The PDK used here is IHP SG13G2 with a modified .lib file: the timing, capacitance and power values were changed, while the .lef, .gds and wire RC files are unchanged. All results below are for the modified .lib, and differ from what the original PDK gives.

==> config.mk <==
export PLATFORM = ihp-sg13g2
export DESIGN_NAME = sipo_frame_ctrl
export DESIGN_NICKNAME = d
export VERILOG_FILES = /design/src/rtl/sipo_frame_ctrl.sv
export SDC_FILE = /design/constraint.sdc
export NUM_CORES = 1
export LEC_CHECK = 0
export ABC_AREA = 0
export BUFFER_PORTS_ARGS = -buffer_cell sg13g2_buf_2
export CORE_UTILIZATION = 42
export CTS_BUF_LIST = sg13g2_buf_8
export DETAILED_ROUTE_END_ITERATION = 6
export LIB_FILES = /design/modified/sg13g2_stdcell_typ_1p20V_25C.lib
export PLACE_DENSITY_LB_ADDON = 0.25
export SLEW_MARGIN = 0
export SYNTH_ARGS = -nofsm -noshare
export SYNTH_HDL_FRONTEND = slang
export SYNTH_SLANG_ARGS = --single-unit
==> constraint.sdc <==
create_clock -name clk -period 2.35 [get_ports clk]
set_input_delay 0.3525 -clock clk [delete_from_list [all_inputs] [get_ports clk]]
set_output_delay 0.3525 -clock clk [all_outputs]
set_load 0.02 [all_outputs]
==> src/rtl/sipo_frame_ctrl.sv <==
// sipo_frame_ctrl: start/stop framing sequencer for an external 8-bit SIPO
// shift register. It detects the start bit, strobes shift/clear at mid-bit,
// checks the stop bit and offers the captured word on a valid/ready port.
// Optional feature: define PARITY_CHECK_EN to add an even-parity bit between
// the data bits and the stop bit, together with the par_err output.
module sipo_frame_ctrl #(
  parameter int DATA_W       = 8,
  parameter int CLKS_PER_BIT = 16
) (
  input  logic              clk,
  input  logic              R_n,
  input  logic              ser_in,
  input  logic [DATA_W-1:0] par_in,
  output logic              shift_en,
  output logic              shift_clr,
  output logic [DATA_W-1:0] out_data,
  output logic              out_valid,
  input  logic              out_ready,
  output logic              busy,
  output logic              frame_err,
`ifdef PARITY_CHECK_EN
  output logic              par_err,
`endif
  output logic              overrun
);

  localparam int BAUD_W = (CLKS_PER_BIT > 2) ? $clog2(CLKS_PER_BIT) : 1;
  localparam int BIT_W  = (DATA_W > 1) ? $clog2(DATA_W) : 1;

  localparam logic [BAUD_W-1:0] BAUD_LAST = BAUD_W'(CLKS_PER_BIT - 1);
  localparam logic [BAUD_W-1:0] BAUD_HALF = BAUD_W'(CLKS_PER_BIT / 2 - 1);
  localparam logic [BIT_W-1:0]  BIT_LAST  = BIT_W'(DATA_W - 1);

  typedef enum logic [2:0] {
    ST_IDLE,
    ST_START,
    ST_DATA,
`ifdef PARITY_CHECK_EN
    ST_PARITY,
`endif
    ST_STOP,
    ST_BREAK
  } state_t;

  state_t            state_q;
  logic [BAUD_W-1:0] baud_cnt_q;
  logic [BIT_W-1:0]  bit_cnt_q;
  logic [1:0]        sync_q;
  logic [1:0]        sync_d;
  logic              rx;
  logic              baud_tick;
`ifdef PARITY_CHECK_EN
  logic              par_flag_q;
`endif

  // Next value of the two-stage synchroniser; rx is the settled line.
  always_comb begin
    sync_d    = {sync_q[0], ser_in};
    rx        = sync_q[1];
    baud_tick = (baud_cnt_q == BAUD_LAST);
  end

  // Synchroniser flops reset to the idle-high line level.
  always_ff @(posedge clk or negedge R_n) begin
    if (!R_n) begin
      sync_q <= '1;
    end else begin
      sync_q <= sync_d;
    end
  end

  // Frame sequencer with registered strobes, handshake and status outputs.
  always_ff @(posedge clk or negedge R_n) begin
    if (!R_n) begin
      state_q    <= ST_IDLE;
      baud_cnt_q <= '0;
      bit_cnt_q  <= '0;
      shift_en   <= 1'b0;
      shift_clr  <= 1'b0;
      out_data   <= '0;
      out_valid  <= 1'b0;
      busy       <= 1'b0;
      frame_err  <= 1'b0;
      overrun    <= 1'b0;
`ifdef PARITY_CHECK_EN
      par_err    <= 1'b0;
      par_flag_q <= 1'b0;
`endif
    end else begin
      shift_en  <= 1'b0;
      shift_clr <= 1'b0;
      frame_err <= 1'b0;
      overrun   <= 1'b0;
`ifdef PARITY_CHECK_EN
      par_err   <= 1'b0;
`endif
      // A load later in this block overrides the consume, keeping valid high.
      if (out_valid && out_ready) begin
        out_valid <= 1'b0;
      end

      case (state_q)
        ST_IDLE: begin
`ifdef PARITY_CHECK_EN
          par_flag_q <= 1'b0;
`endif
          if (!rx) begin
            state_q    <= ST_START;
            baud_cnt_q <= '0;
            shift_clr  <= 1'b1;
            busy       <= 1'b1;
          end
        end

        ST_START: begin
          if (baud_cnt_q == BAUD_HALF) begin
            if (rx) begin
              state_q <= ST_IDLE;
              busy    <= 1'b0;
            end else begin
              state_q    <= ST_DATA;
              baud_cnt_q <= '0;
              bit_cnt_q  <= '0;
            end
          end else begin
            baud_cnt_q <= baud_cnt_q + 1'b1;
          end
        end

        ST_DATA: begin
          if (baud_tick) begin
            baud_cnt_q <= '0;
            shift_en   <= 1'b1;
            bit_cnt_q  <= bit_cnt_q + 1'b1;
            if (bit_cnt_q == BIT_LAST) begin
`ifdef PARITY_CHECK_EN
              state_q <= ST_PARITY;
`else
              state_q <= ST_STOP;
`endif
            end
          end else begin
            baud_cnt_q <= baud_cnt_q + 1'b1;
          end
        end

`ifdef PARITY_CHECK_EN
        ST_PARITY: begin
          if (baud_tick) begin
            baud_cnt_q <= '0;
            state_q    <= ST_STOP;
            if ((^par_in) ^ rx) begin
              par_flag_q <= 1'b1;
            end
          end else begin
            baud_cnt_q <= baud_cnt_q + 1'b1;
          end
        end
`endif

        ST_STOP: begin
          if (baud_tick) begin
            baud_cnt_q <= '0;
            if (rx) begin
              state_q <= ST_IDLE;
              busy    <= 1'b0;
`ifdef PARITY_CHECK_EN
              if (par_flag_q) begin
                par_err <= 1'b1;
              end else
`endif
              if (out_valid && !out_ready) begin
                overrun <= 1'b1;
              end else begin
                out_data  <= par_in;
                out_valid <= 1'b1;
              end
            end else begin
              frame_err <= 1'b1;
              state_q   <= ST_BREAK;
            end
          end else begin
            baud_cnt_q <= baud_cnt_q + 1'b1;
          end
        end

        ST_BREAK: begin
          if (rx) begin
            state_q <= ST_IDLE;
            busy    <= 1'b0;
          end
        end

        default: begin
          state_q <= ST_IDLE;
          busy    <= 1'b0;
        end
      endcase
    end
  end

endmodule
==> ihp-sg13g2_excerpts/config.mk <==
# Excerpt of ihp-sg13g2/config.mk
# A value set with ?= is a default, which the design's own settings replace.
export DONT_USE_CELLS += \
sg13g2_lgcp_1 \
sg13g2_sighold \
sg13g2_slgcp_1 \
sg13g2_dfrbp_2
export IO_PLACER_V ?= Metal2
export IO_PLACER_H ?= Metal3
export CORE_MARGIN ?= 17.5
export PLACE_DENSITY ?= 0.65
export MIN_ROUTING_LAYER    ?= Metal2
export MAX_ROUTING_LAYER    ?= Metal5
==> ihp-sg13g2_excerpts/tech.lef <==
# Excerpt of ihp-sg13g2/lef/sg13g2_tech.lef
LAYER Metal2
  TYPE ROUTING ;
  DIRECTION VERTICAL ;
  PITCH 0.48 ;
  WIDTH 0.20 ;
END Metal2
LAYER Metal3
  TYPE ROUTING ;
  DIRECTION HORIZONTAL ;
  PITCH 0.42 ;
  WIDTH 0.20 ;
END Metal3
LAYER Metal4
  TYPE ROUTING ;
  DIRECTION VERTICAL ;
  PITCH 0.48 ;
  WIDTH 0.20 ;
END Metal4
LAYER Metal5
  TYPE ROUTING ;
  DIRECTION HORIZONTAL ;
  PITCH 0.42 ;
  WIDTH 0.20 ;
END Metal5
# Excerpt of ihp-sg13g2/lef/sg13g2_stdcell.lef
SITE CoreSite
  CLASS CORE ;
  SIZE 0.48 BY 3.78 ;
END CoreSite
==> ihp-sg13g2_excerpts/setRC.tcl <==
# Excerpt of ihp-sg13g2/setRC.tcl
# kohm/um and pF/um, for estimates until the routed wires are extracted.
set_layer_rc -layer Metal2 -resistance 2.53519E-03 -capacitance 1.69121E-04
set_layer_rc -layer Metal3 -resistance 1.54329E-03 -capacitance 1.82832E-04
set_layer_rc -layer Metal4 -resistance 6.31424E-04 -capacitance 1.66454E-04
set_layer_rc -layer Metal5 -resistance 6.84051E-04 -capacitance 8.57431E-05
set_wire_rc -signal -resistance 2.07259E-03 -capacitance 1.73072E-04
set_wire_rc -clock -resistance 2.48603E-03 -capacitance 1.44812E-04
==> ihp-sg13g2_excerpts/modified/cells.lib <==
/* modified .lib (not the original values) */
/* An excerpt, not the whole library; the values are the modified ones that the flow read. Cells:
   for some kinds of gate, the type with the most instances after synthesis (run 1). It also covers
   part of the worst setup path after synthesis (run 1). Delay tables are given for some arcs of
   that path, cut to the rows and columns near its slews and loads. Where several tables fit an
   arc's edges, the slowest sets its delay; tables that set no delay on this path are left out.
   Further tables are examples, with their first few index points only. Everything else is left out.
   */
/* /design/modified/sg13g2_stdcell_typ_1p20V_25C.lib (modified) */
library (sg13g2_stdcell_typ_1p20V_25C) {
  delay_model : table_lookup;
  capacitive_load_unit (1,pf);
  leakage_power_unit : "1pW";
  time_unit : "1ns";
  voltage_unit : "1V";
  nom_voltage : 1.2;
  power_lut_template (POWER_7x7ds1) {
    variable_1 : input_transition_time;
    variable_2 : total_output_net_capacitance;
  }
  lu_table_template (TIMING_DELAY_7x7ds1) {
    variable_1 : input_net_transition;
    variable_2 : total_output_net_capacitance;
  }
  power_lut_template (passive_POWER_7x1ds1) {
    variable_1 : input_transition_time;
  }
  cell (sg13g2_a21oi_1) {
    area : 9.072;
    cell_leakage_power : 203.769;
    pin (Y) {
      direction : "output";
      function : "!((A1*A2)+B1)";
      max_capacitance : 0.3;
      timing () {
        related_pin : "A1";
        timing_sense : negative_unate;
        timing_type : combinational;
        cell_rise (TIMING_DELAY_7x7ds1) {
          index_1 ("0.0186, 0.0966");
          index_2 ("0.001, 0.0234");
          values ( \
            "0.0619215, 0.235888", \
            "0.0958951, 0.278734" \
          );
        }
      }
    }
    pin (A1) {
      direction : "input";
      capacitance : 0.00204947;
    }
    pin (A2) {
      direction : "input";
      capacitance : 0.00207365;
    }
    pin (B1) {
      direction : "input";
      capacitance : 0.00195724;
    }
  }
  cell (sg13g2_and2_1) {
    area : 9.072;
    cell_leakage_power : 196.782;
    pin (X) {
      direction : "output";
      function : "(A*B)";
      max_capacitance : 0.3;
    }
    pin (A) {
      direction : "input";
      capacitance : 0.00239001;
    }
    pin (B) {
      direction : "input";
      capacitance : 0.00238395;
    }
  }
  cell (sg13g2_and3_1) {
    area : 12.7008;
    pin (X) {
      direction : "output";
      function : "(A*B*C)";
      max_capacitance : 0.3;
      timing () {
        related_pin : "B";
        timing_sense : positive_unate;
        timing_type : combinational;
        cell_rise (TIMING_DELAY_7x7ds1) {
          index_1 ("0.0186, 0.0966");
          index_2 ("0.001, 0.0234");
          values ( \
            "0.139738, 0.246147", \
            "0.182991, 0.290416" \
          );
        }
      }
    }
    pin (A) {
      direction : "input";
      capacitance : 0.00238358;
    }
    pin (B) {
      direction : "input";
      capacitance : 0.00236355;
    }
    pin (C) {
      direction : "input";
      capacitance : 0.00237113;
    }
  }
  cell (sg13g2_buf_4) {
    area : 14.5152;
    cell_leakage_power : 519.525;
    pin (X) {
      direction : "output";
      function : "A";
      max_capacitance : 1.2;
      timing () {
        related_pin : "A";
        timing_sense : positive_unate;
        timing_type : combinational;
        cell_fall (TIMING_DELAY_7x7ds1) {
          index_1 ("0.0186, 0.0966");
          index_2 ("0.001, 0.0936");
          values ( \
            "0.109902, 0.222897", \
            "0.175727, 0.290497" \
          );
        }
      }
    }
    pin (A) {
      direction : "input";
      capacitance : 0.00381321;
    }
  }
  cell (sg13g2_dfrbpq_1) {
    area : 48.9888;
    cell_leakage_power : 990.401;
    pin (Q) {
      direction : "output";
      function : "IQ";
      max_capacitance : 0.3;
      timing () {
        related_pin : "CLK";
        timing_sense : non_unate;
        timing_type : rising_edge;
        cell_rise (TIMING_DELAY_7x7ds1) {
          index_1 ("0.0186, 0.0966, 0.174");
          index_2 ("0.001, 0.0234, 0.039");
          values ( \
            "0.176633, 0.250358, 0.299305", \
            "0.219088, 0.293463, 0.342541", \
            "0.248094, 0.322332, 0.371398" \
          );
        }
      }
    }
    pin (CLK) {
      direction : "input";
      capacitance : 0.00221574;
      internal_power () {
        rise_power (passive_POWER_7x1ds1) {
          index_1 ("0.0186, 0.0966, 0.174");
          values ( \
            "0.0114887, 0.0110869, 0.0111144" \
          );
        }
      }
    }
    pin (D) {
      direction : "input";
      capacitance : 0.0011357;
    }
    pin (RESET_B) {
      direction : "input";
      capacitance : 0.00406933;
    }
    ff (IQ,IQN) {
      clear : "RESET_B'";
      clocked_on : "CLK";
      next_state : "D";
    }
  }
  cell (sg13g2_inv_1) {
    area : 5.4432;
    cell_leakage_power : 155.618;
    pin (Y) {
      direction : "output";
      function : "!(A)";
      max_capacitance : 0.3;
      timing () {
        related_pin : "A";
        timing_sense : negative_unate;
        timing_type : combinational;
        cell_rise (TIMING_DELAY_7x7ds1) {
          index_1 ("0.0186, 0.0966, 0.174");
          index_2 ("0.001, 0.0234, 0.039");
          values ( \
            "0.0345487, 0.142627, 0.21527", \
            "0.0669201, 0.213997, 0.289535", \
            "0.0830916, 0.27053, 0.354878" \
          );
        }
      }
    }
    pin (A) {
      direction : "input";
      capacitance : 0.00283878;
    }
  }
  cell (sg13g2_mux2_1) {
    area : 18.144;
    cell_leakage_power : 566.58;
    pin (X) {
      direction : "output";
      function : "(!S*A0)+(S*A1)";
      max_capacitance : 0.3;
      timing () {
        related_pin : "S";
        timing_sense : negative_unate;
        timing_type : combinational;
        when : "(A0 * !A1)";
        cell_fall (TIMING_DELAY_7x7ds1) {
          index_1 ("0.0186, 0.0966");
          index_2 ("0.001, 0.0234");
          values ( \
            "0.199594, 0.294745", \
            "0.247668, 0.342716" \
          );
        }
      }
      internal_power () {
        related_pin : "S";
        rise_power (POWER_7x7ds1) {
          index_1 ("0.0186, 0.0966, 0.174");
          index_2 ("0.001, 0.0234");
          values ( \
            "0.0134336, 0.0139969", \
            "0.0132984, 0.0138332", \
            "0.0132523, 0.0136822" \
          );
        }
      }
    }
    pin (A0) {
      direction : "input";
      capacitance : 0.00222444;
    }
    pin (A1) {
      direction : "input";
      capacitance : 0.00230769;
    }
    pin (S) {
      direction : "input";
      capacitance : 0.00404025;
    }
  }
  cell (sg13g2_nand2_1) {
    area : 7.2576;
    cell_leakage_power : 136.493;
    pin (Y) {
      direction : "output";
      function : "!(A*B)";
      max_capacitance : 0.3;
    }
    pin (A) {
      direction : "input";
      capacitance : 0.0023376;
    }
    pin (B) {
      direction : "input";
      capacitance : 0.00241228;
    }
  }
  cell (sg13g2_nand3_1) {
    area : 9.072;
    pin (Y) {
      direction : "output";
      function : "!(A*B*C)";
      max_capacitance : 0.3;
      timing () {
        related_pin : "B";
        timing_sense : negative_unate;
        timing_type : combinational;
        cell_fall (TIMING_DELAY_7x7ds1) {
          index_1 ("0.0186, 0.0966, 0.174");
          index_2 ("0.001, 0.0234");
          values ( \
            "0.0597126, 0.21128", \
            "0.088817, 0.249833", \
            "0.108009, 0.285164" \
          );
        }
      }
    }
    pin (A) {
      direction : "input";
      capacitance : 0.00233261;
    }
    pin (B) {
      direction : "input";
      capacitance : 0.00243769;
    }
    pin (C) {
      direction : "input";
      capacitance : 0.00241313;
    }
  }
  cell (sg13g2_nor2_1) {
    area : 7.2576;
    cell_leakage_power : 165.018;
    pin (Y) {
      direction : "output";
      function : "!(A+B)";
      max_capacitance : 0.3;
    }
    pin (A) {
      direction : "input";
      capacitance : 0.00215888;
    }
    pin (B) {
      direction : "input";
      capacitance : 0.00207253;
    }
  }
  cell (sg13g2_nor3_2) {
    area : 16.3296;
    pin (Y) {
      direction : "output";
      function : "!(A+B+C)";
      max_capacitance : 0.6;
      timing () {
        related_pin : "A";
        timing_sense : negative_unate;
        timing_type : combinational;
        cell_rise (TIMING_DELAY_7x7ds1) {
          index_1 ("0.0186, 0.0966");
          index_2 ("0.001, 0.0468");
          values ( \
            "0.131262, 0.516084", \
            "0.178394, 0.567517" \
          );
        }
      }
    }
    pin (A) {
      direction : "input";
      capacitance : 0.00408938;
    }
    pin (B) {
      direction : "input";
      capacitance : 0.00408378;
    }
    pin (C) {
      direction : "input";
      capacitance : 0.00395601;
    }
  }
  cell (sg13g2_o21ai_1) {
    area : 9.072;
    cell_leakage_power : 212.755;
    pin (Y) {
      direction : "output";
      function : "!((A1+A2)*B1)";
      max_capacitance : 0.3;
      timing () {
        related_pin : "A1";
        timing_sense : negative_unate;
        timing_type : combinational;
        cell_rise (TIMING_DELAY_7x7ds1) {
          index_1 ("0.0186, 0.0966");
          index_2 ("0.001, 0.0234");
          values ( \
            "0.0922413, 0.308605", \
            "0.131581, 0.353324" \
          );
        }
      }
      internal_power () {
        related_pin : "B1";
        rise_power (POWER_7x7ds1) {
          index_1 ("0.0186, 0.0966");
          index_2 ("0.001, 0.0234, 0.039");
          values ( \
            "0.00212315, 0.002767, 0.00275744", \
            "0.00193088, 0.00247109, 0.00251995" \
          );
        }
      }
    }
    pin (A1) {
      direction : "input";
      capacitance : 0.00296696;
    }
    pin (A2) {
      direction : "input";
      capacitance : 0.00293973;
    }
    pin (B1) {
      direction : "input";
      capacitance : 0.00282447;
    }
  }
  cell (sg13g2_or2_1) {
    area : 9.072;
    cell_leakage_power : 224.045;
    pin (X) {
      direction : "output";
      function : "(A+B)";
      max_capacitance : 0.3;
      timing () {
        related_pin : "A";
        timing_sense : positive_unate;
        timing_type : combinational;
        cell_rise (TIMING_DELAY_7x7ds1) {
          index_1 ("0.0186, 0.0966");
          index_2 ("0.001, 0.0234, 0.039");
          values ( \
            "0.0749677, 0.162714, 0.220479", \
            "0.124395, 0.212837, 0.270674" \
          );
        }
      }
    }
    pin (A) {
      direction : "input";
      capacitance : 0.00180219;
    }
    pin (B) {
      direction : "input";
      capacitance : 0.0016769;
    }
  }
}
(results with the modified .lib)
* Word level (Yosys, flattened, before mapping)
Index checks and enable logic that the tools add are counted.
** Word-level totals
- Bits in registers :: 26
- Input bits :: 12
- Output and inout bits :: 14
** Operators by class
- $add $sub $neg :: 2
- Equal/unequal tests :: 14
- Mux-type cells :: 37
- Bitwise operators :: 2
- Reductions and logical operators :: 11
** Operator list (number)
- $mux W3 :: 10
- $mux W1 :: 19
- $pmux W3 S5 :: 1
- $ne A2 B2 Y1 const B :: 7
- $mux W4 :: 3
- $pmux W4 S3 :: 1
- $reduce_and A4 Y1 :: 3
- $eq A3 B2 Y1 const B :: 2
- $eq A3 B3 Y1 const B :: 2
- $pmux W3 S2 :: 1
- $reduce_and A6 Y1 :: 1
- $pmux W1 S5 :: 1
- $add A4 B1 Y4 const B :: 1
- $eq A4 B3 Y1 const B :: 1
- $eq A4 B4 Y1 const B :: 1
- $add A3 B1 Y3 const B :: 1
- $eq A3 B1 Y1 const B :: 1
- $logic_not A3 Y1 :: 1
- $reduce_bool A3 Y1 :: 1
- $logic_and A1 B1 Y1 :: 2
- $mux W2 :: 1
- $not A1 Y1 :: 2
- $reduce_bool A2 Y1 :: 1
- $reduce_or A2 Y1 :: 1
- $logic_not A1 Y1 :: 1

* Logic depth before layout (Yosys ltp)
Gate-level depths: netlist (run 1).
- Depth in word-level cells :: 6
- Gate-level depth with buffers :: 7

* Least setup slack after synthesis (run 1)
No wires, ideal clock.
- Path kind :: flip-flop to flip-flop
- From :: register baud_cnt_q[0]
- To :: register out_data[0]
- Setup time :: 0.143 ns
- Arrival time :: 1.547 ns
- Required time :: 2.207 ns
- Path slack :: 0.660 ns
- Stages on the path, launching flop included :: 8
- Path buffers :: 3
- Path through :: dfrbpq_1 -> and3_1 -> buf_4 -> nand3_1 -> buf_4 -> nor3_2 -> buf_8 -> mux2_1
** Between the ends
- Word-level cells in the longest chain between the ends :: 2
** Ends and longest elaborated chain
- start: declaration :: RTL line 46 : logic [BAUD_W-1:0] baud_cnt_q;
- start signal: assignment :: RTL line 126 : baud_cnt_q <= baud_cnt_q + 1'b1;
- start signal: assignment :: RTL line 143 : baud_cnt_q <= baud_cnt_q + 1'b1;
- start signal: assignment :: RTL line 183 : baud_cnt_q <= baud_cnt_q + 1'b1;
- $eq A4 B4 Y1 :: RTL line 60 : baud_tick = (baud_cnt_q == BAUD_LAST);
- $reduce_and A4 Y1 (no source line)
- end signal: assignment :: RTL line 175 : out_data <= par_in;
- end: declaration :: RTL line 16 : output logic [DATA_W-1:0] out_data,
No other way between the ends.
A chain may end at the register's enable or synchronous reset.

* Worst setup path in the final report (run 1)
- From :: register baud_cnt_q[0]
- To :: register out_data[1]
The elaborated chain is that of the path after synthesis.

* Use of the excerpt's cells after synthesis (run 1)
** Cells by type
- dfrbpq_1 :: number 26, area of all instances 1273.7 um^2
- o21ai_1 :: number 12, area of all instances 108.9 um^2
- mux2_1 :: number 9, area of all instances 163.3 um^2
- nand2_1 :: number 9, area of all instances 65.3 um^2
- nor2_1 :: number 9, area of all instances 65.3 um^2
- inv_1 :: number 8, area of all instances 43.5 um^2
- and2_1 :: number 5, area of all instances 45.4 um^2
- a21oi_1 :: number 4, area of all instances 36.3 um^2
- or2_1 :: number 4, area of all instances 36.3 um^2
- nand3_1 :: number 3, area of all instances 27.2 um^2
- buf_4 :: number 2, area of all instances 29.0 um^2
- nor3_2 :: number 1, area of all instances 16.3 um^2
- and3_1 :: number 1, area of all instances 12.7 um^2
- other types (14) :: number 23, area of all instances 272.1 um^2
- total :: number 116, area of all instances 2195.4 um^2

* Slew, load and delay along the worst setup path after synthesis (run 1)
No wires, ideal clock.
** Start of the path
- Path kind :: flip-flop to flip-flop
- Clock arrival at the launching flip-flop :: 0.0000 ns
** Arc by arc
- dfrbpq_1 :: arc CLK to Q, transitions rise to rise, slew at the input 0.0000 ns, fanout 6, load capacitance 0.0148 pF, arc delay 0.2120 ns, output arrival 0.2120 ns
- and3_1 :: arc B to X, transitions rise to rise, slew at the input 0.0794 ns, fanout 1, load capacitance 0.0040 pF, arc delay 0.1877 ns, output arrival 0.3996 ns
- buf_4 :: arc A to X, transitions rise to rise, slew at the input 0.0518 ns, fanout 8, load capacitance 0.0183 pF, arc delay 0.1810 ns, output arrival 0.5807 ns
- nand3_1 :: arc B to Y, transitions rise to fall, slew at the input 0.0648 ns, fanout 1, load capacitance 0.0036 pF, arc delay 0.0956 ns, output arrival 0.6762 ns
- buf_4 :: arc A to X, transitions fall to fall, slew at the input 0.0775 ns, fanout 8, load capacitance 0.0207 pF, arc delay 0.1840 ns, output arrival 0.8602 ns
- nor3_2 :: arc A to Y, transitions fall to rise, slew at the input 0.0573 ns, fanout 1, load capacitance 0.0090 pF, arc delay 0.2220 ns, output arrival 1.0822 ns
- buf_8 :: arc A to X, transitions rise to rise, slew at the input 0.1859 ns, fanout 8, load capacitance 0.0326 pF, arc delay 0.2358 ns, output arrival 1.3179 ns
- mux2_1 :: arc S to X, transitions rise to fall, slew at the input 0.0654 ns, fanout 1, load capacitance 0.0011 pF, arc delay 0.2290 ns, output arrival 1.5470 ns
** End of the path
- Arrival time :: 1.5470 ns
- Required time :: 2.2067 ns
- Path slack :: 0.6597 ns

(results with the modified .lib)
==> results of run 1 <==
## routing by layer
layer / up-vias / GRT usage [%]
Metal5: - / 0
Metal3: 22 / 7.27
Metal2: 400 / 13.0
Metal4: 2 / 0
Metal1: 487 / -
## state kept, by name, summed over array words and instances, names as in the netlist
name        cells
state_q         3
out_data        8
sync_q          2
bit_cnt_q       3
shift_clr       1
overrun         1
baud_cnt_q      4
frame_err       1
out_valid       1
shift_en        1
busy            1
## final cells by class
| type | instances | share of cell area, % |
|---|---|---|
| multi-input combinational | 78 | 32.2 |
| sequential | 26 | 50.3 |
| timing repair buffer | 31 | 10.7 |
| clock inverter | 2 | 0.429 |
| clock buffer | 5 | 4.65 |
| inverter | 8 | 1.72 |
## cell usage after synthesis (all sizes together)
cell type	instances
or4	1
a221oi	3
nand2	9
a22oi	1
nand4	1
dfrbpq	26
inv	8
nor2b	3
o21ai	12
nand2b	3
a21o	1
nor3	6
and2	5
a21oi	4
and3	1
nor4	1
buf	4
mux2	10
nand3b	1
nand3	3
nor2	9
or2	4
## per-stage QoR
stage,power (mW),cells,cell area (sq um)
final,1.12,150,2530
after global routing,1.17,150,2530
after CTS,1.13,150,2530
after detailed placement,0.857,143,2410
after global placement,0.851,143,2410
after floorplan,0.808,116,2200
## worst paths after layout
check	slack (ps)	to	depth (start not counted)	startpoint
setup / recovery	520	out_data[1]	4	baud_cnt_q[0]
hold / removal	230	sync_q[1]	0	sync_q[0]
setup reg to reg	520	out_data[1]	4	baud_cnt_q[0]
hold reg to reg	230	sync_q[1]	0	sync_q[0]
max in group asynchronous	1240	out_data[1]	3	R_n
min in group asynchronous	470	bit_cnt_q[1]	1	R_n
## cell families (layout without fill, tap and decap cells)
logic type / after synthesis / in the layout / synth area share, %
AOI/OAI and AO/OA: 21 / 21 / 9.67
buffers and inverters: 12 / 46 / 4.79
DFF: 26 / 26 / 58.0
muxes: 10 / 10 / 8.35
and+or+nand+nor: 47 / 47 / 19.2
## critical path: cells and delay by family, from the launching register on
kind,cells,cell delay (ps)
simple gates,3,1050
flops,1,260
mux,1,380
## where the power goes
part / internal [mW] / switching (mW) / total [mW]
Sequential: 0.671 / 0.0245 / 0.695
Combinational: 0.0759 / 0.0786 / 0.154
Clock: 0.174 / 0.0991 / 0.274
Total: 0.921 / 0.202 / 1.12
==> results.md, run 1 <==
* DRC viols at 0
* Register area share after synthesis at ~58%
* Worst-path fanout max at 8
* Synth area leader: dfrbpq_1
* Metal4 Wirelength at 89 um
* Die Ht at 107 um
* Pre-CTS setup slack at between 500 and 600 ps
* CTS buffer count at 5
* DRT iter0 DRCs at 35
* Final hold slack at around 230 ps
* Critical-path cell list: and3_1 > nand3_1 > nor3_2 > mux2_1
* Area of the mapped netlist at 0.00220 sq mm
* Synth-to-Final Area Change at 15.5%
* H-tree depth at 2
* CTS clock-pin slew for the worst setup and hold paths at approximately 50 ps
* Initial antenna violation count at 0
* Setup ws final at 519 ps
* Setup CP Type: flip-flop to flip-flop
* GRT Residual Overflow at 0
* Ant. Diodes at 0
* Wire length of the first global-routing pass at around 6000 um
* Tap Count at 0
* Largest net degree at the start of global routing at 9
* Most frequent cells in the layout: dfrbpq_1 (26), buf_2 (26), o21ai_1 (12), inv_1 (10)
* Max-fanout violation count at 0
* VDD IR max at about 2.6 mV
* Max Fclk at around 550 MHz
* GPL Wtd Cong at 0.455
* WL Metal2 at ~1900 um
* Core area at 0.00490 sq mm
* Fin Setup TNS at 0 ps
* Clock latency on the worst-skew pair at roughly 280 ps
* Post-CTS sizing at 0
* Multi-input logic area at 816 sq um
* Count of different cell masters after synthesis at 27
* Crit path DAT at between 1500 and 2000 ps
* Startpoint types: flip-flop
* Slew Limit Fails at 0
* Starting Density at between 40% and 50%
* Pwr dens at between 400 and 500 mW/mm^2
* HP Class: flip-flop to flip-flop
* Final period util at ~78%
* Syn Inst Count at around 120
* Post-DP HPWL at between 2000 and 3000 um
* Register Area at 0.00127 sq mm
* DR top layer: Metal5
* Cell Rows at 18
* Die ar. at between 0.01 and 0.015 sq mm
* Gr usage total at between 4 and 5%
* Biggest cell delay along the critical path at roughly 560 ps
* Endpoints failing setup at 0
* Synth area leaders: dfrbpq_1 (58%), mux2_1 (7.4%), o21ai_1 (5.0%)
* Share of cells above drive strength 1 at 22.7%
* Detailed-route wire length at between 3000 and 4000 um
* Rel. slew slack at 76.7%
* Vias in the first global route at approximately 960
* WL Metal3 at 1620 um
* Post-CTS setup buffers at 0
* Max Cap Violations at 0
* Least-Margin Pin Slew at just under 600 ps
* RSZ-0062 raised after global routing: false
* Die X at between 100 and 150 um
* Worst Clk Skew at approximately 7.4 ps
* Worst path slowest cell: nor3_2
* Num Clock Sinks at 26
* Post-layout util at 51.7%
* Status: complete, no violations
* DR vias/cell at about 6.1
* Fillcell total at approximately 290
* Nets at around 160
* Leakage at 395 nW
* Area fraction of the dominant cell type after synthesis at about three fifths
* Root Buffer: buf_8
* Clock Path Buffers at 2
* Ports at 26
* Required @ worst endpoint at about 2500 ps
* CTS tree: built
* DRT Pass-1 Iters at 4
* Port Buf Inserts at 25
* Yosys warns at 1
* Routed vias at 911
* Detail Route Antenna Nets at 0
* Syn Area/Cell at 18.9 sq um
* Setup crit end kind: flip-flop
* Hold buffers post-CTS at 0
* Post-synth net total at about 130
* Final Hold Viols at 0
* Fin crit period at roughly 1800 ps
* Yosys reg bits at 26
* WL per Instance at 24.3 um
Power figures use the tool's default switching activity.
==> run 2, diff against run 1 <==
--- a/config.mk
+++ b/config.mk
@@ -5,7 +5,7 @@
 export SDC_FILE = /design/constraint.sdc
 export NUM_CORES = 1
 export LEC_CHECK = 0
-export ABC_AREA = 0
+export ABC_AREA = 1
 export BUFFER_PORTS_ARGS = -buffer_cell sg13g2_buf_2
 export CORE_UTILIZATION = 42
 export CTS_BUF_LIST = sg13g2_buf_8
==> constraint.sdc (replaced) <==
create_clock -name clk -period 1.7 [get_ports clk]
set_input_delay 0.255 -clock clk [delete_from_list [all_inputs] [get_ports clk]]
set_output_delay 0.255 -clock clk [all_outputs]
set_load 0.02 [all_outputs]
(results with the modified .lib)
==> results.md, run 2 <==
* Critical Path Start: baud_cnt_q[1] (was baud_cnt_q[0])
* Area fraction of the dominant cell type after synthesis at 56.0% (was 58.0%)
* Worst Clk Skew at 4.74 ps (was 7.35 ps)
* Num Clock Sinks at 26 (unchanged)
* Cell Rows at 19 (was 18)
* Power Total at 1.74 mW (was 1.12 mW)
* Fin Setup TNS at 0 ps (unchanged)
* Worst-path fanout max at 8 (unchanged)
* Most common cell in the netlist: nand2_1 (was dfrbpq_1)
* Tap Count at 0 (unchanged)
* Synth area leader: dfrbpq_1 (unchanged)
* CTS buffer count at 5 (unchanged)
* FF-to-FF Start: baud_cnt_q[1] (was baud_cnt_q[0])
* Die Ht at 109 um (was 107 um)
* Final Hold Viols at 0 (unchanged)
* Least-Margin Pin Slew at 335 ps (was 585 ps)
* Setup CP Type: flip-flop to flip-flop (unchanged)
* Starting Density at 43.4% (was 44.8%)
* Synth-to-Final Area Change at 16.5% (was 15.5%)
* Slew Limit Fails at 0 (unchanged)
* Detailed-route wire length at 3720 um (was 3640 um)
* Required @ worst endpoint at 1820 ps (was 2480 ps)
* Setup ws final at 244 ps (was 519 ps)
* Ports at 26 (unchanged)
* Max reg flops at 8 (unchanged)
* Pwr dens at 657 mW/mm^2 (was 443 mW/mm^2)
* Nets at 202 (was 162)
* WL Metal3 at 1460 um (was 1620 um)
* Wire length of the first global-routing pass at 6020 um (was 5950 um)
* Fin crit period at 1460 ps (was 1830 ps)
* Max-fanout violation count at 0 (unchanged)
* GR Layer Usage Metal4 at 0% (unchanged)
* Port Buf Inserts at 25 (unchanged)
* Clock latency on the worst-skew pair at 280 ps (about the same)
* Share of cells above drive strength 1 at 17.4% (was 22.7%)
* Count of different cell masters after synthesis at 15 (was 27)
* Vias in the first global route at 984 (was 964)
* Metal2 GRT Util at 13.4% (was 13.0%)
* RSZ-0062 raised after global routing: false (unchanged)
* Final period util at 85.6% (was 77.9%)
* GRT Residual Overflow at 0 (unchanged)
* Max Fclk at 687 MHz (was 546 MHz)
* Ant. Diodes at 0 (unchanged)
* GPL Wtd Cong at 0.479 (was 0.455)
* Die ar. at 0.0118 sq mm (was 0.0115 sq mm)
* Setup crit end kind: flip-flop (unchanged)
* Detail Route Antenna Nets at 0 (unchanged)
* Pre-CTS setup slack at 257 ps (was 504 ps)
* Largest net degree at the start of global routing at 9 (unchanged)
* Top cells by count, synth: nand2_1 (48), dfrbpq_1 (26), inv_1 (22) (was dfrbpq_1 (26), o21ai_1 (12), mux2_1 (9), nand2_1 (9), nor2_1 (9))
* DRT Pass-1 Iters at 4 (unchanged)
* Worst hold start: ser_in (was sync_q[0])
* HP Class: input pin to flip-flop (was flip-flop to flip-flop)
* Final Cell Area at 0.00265 sq mm (was 0.00253 sq mm)
* Yosys warns at 1 (unchanged)
* DRT iter0 DRCs at 131 (was 35)
* Metal3 usage at 6.41% (was 7.27%)
* Post-CTS sizing at 0 (unchanged)
* Max Cap Violations at 0 (unchanged)
* Post-synth net total at 164 (was 128)
* Endpoints failing setup at 0 (unchanged)
* Startpoint types: flip-flop (unchanged)
* Die X at 109 um (was 107 um)
* CTS tree: built (unchanged)
* Rel. slew slack at 86.6% (was 76.7%)
* Most frequent cells in the layout: nand2_1 (48), dfrbpq_1 (26), buf_2 (25), inv_1 (24) (was dfrbpq_1 (26), buf_2 (26), o21ai_1 (12), inv_1 (10))
* DR vias/cell at 5.42 (was 6.07)
* Syn Area/Cell at 15.0 sq um (was 18.9 sq um)
* Synth area leaders: dfrbpq_1 (56%), nand2_1 (15%), inv_1 (5.3%) (was dfrbpq_1 (58%), mux2_1 (7.4%), o21ai_1 (5.0%))
* WL per Instance at 19.6 um (was 24.3 um)
* Clock Path Buffers at 2 (unchanged)
* Post-DP HPWL at 2920 um (was 2800 um)
* Hold buffers post-CTS at 0 (unchanged)
* Register area share after synthesis at 56.0% (was 58.0%)
* Ys flop type: dfrbpq_1 (unchanged)
* CTS clock-pin slew for the worst setup and hold paths at 50 ps (about the same)
* Largest register by flop count: out_data (unchanged)
* Routed vias at 1029 (was 911)
* Busiest grt layer: Metal2 (unchanged)
* Core area at 0.00524 sq mm (was 0.00490 sq mm)
* VDD IR max at 3.42 mV (was 2.60 mV)
* Post-layout util at 50.6% (was 51.7%)
* H-tree depth at 2 (unchanged)
* Largest regs: out_data (8), baud_cnt_q (4) (unchanged)
* Syn Inst Count at 152 (was 116)
* Status: complete, no violations (unchanged)
* Leading cell type in the layout, fill and taps excluded: nand2_1
* Initial antenna violation count at 0 (unchanged)
* DRC viols at 0 (unchanged)
* Leakage at 430 nW (was 395 nW)
* Post-CTS setup buffers at 0 (unchanged)
* Metal4 Wirelength at 44 um (was 89 um)
* Placed inst area at 0.00252 sq mm (was 0.00241 sq mm)
* Area of the mapped netlist at 0.00227 sq mm (was 0.00220 sq mm)
* Root Buffer: buf_8 (unchanged)
* Yosys reg bits at 26 (unchanged)
* Gr usage total at 4.70% (was 4.89%)
* WL Metal2 at 2220 um (was 1920 um)
* Crit path DAT at 1570 ps (was 1970 ps)
-- run 2: cell type report --
cell class,instances,area [sq um]
fill,318,2590
clock buffer,5,118
inverter,24,138
clock inverter,2,10.9
sequential,26,1270
timing repair buffer,33,285
multi-input combinational,100,824
-- run 2: critical path, cell delays in order, from the launching register on --
cell and delay, ps:
dfrbpq_1 260, nand4_1 310, inv_2 130, nand3_1 160, buf_1 280, o21ai_1 160
-- run 2: per-stage QoR --
stage	instances	hold WS (ps)
2_1_floorplan	152	207
3_3_place_gp	183	210
3_5_place_dp	183	209
4_1_cts	190	143
5_1_grt	190	125
6_report	190	151
-- run 2: report_power, final --
part           internal (mW)  switching (mW)
sequential             0.982          0.0481
clock                  0.241           0.134
combinational          0.146           0.189
-- run 2: per-layer routing --
metal / share of wire (%) / up-vias
Metal3: 39 / 18
Metal2: 59 / 435
Metal5: 0 / -
Metal1: - / 576
Metal4: 1.2 / 0
-- run 2: cell families after synthesis --
group / count (synthesis) / synth area share (%)
flip-flops: 26 / 56.0
buffers and inverters: 26 / 7.74
AO/OA/AOI/OAI: 19 / 7.58
AND/OR/NAND/NOR: 81 / 28.7
-- run 2: final timing paths --
path	cells after the start	slack, ps	end
min reg2reg	0	220	sync_q[1]
min	2	150	sync_q[0]
min in group asynchronous	1	300	bit_cnt_q[1]
max in group asynchronous	2	910	baud_cnt_q[0]
max reg2reg	5	240	out_data[6]
max	5	240	out_data[6]
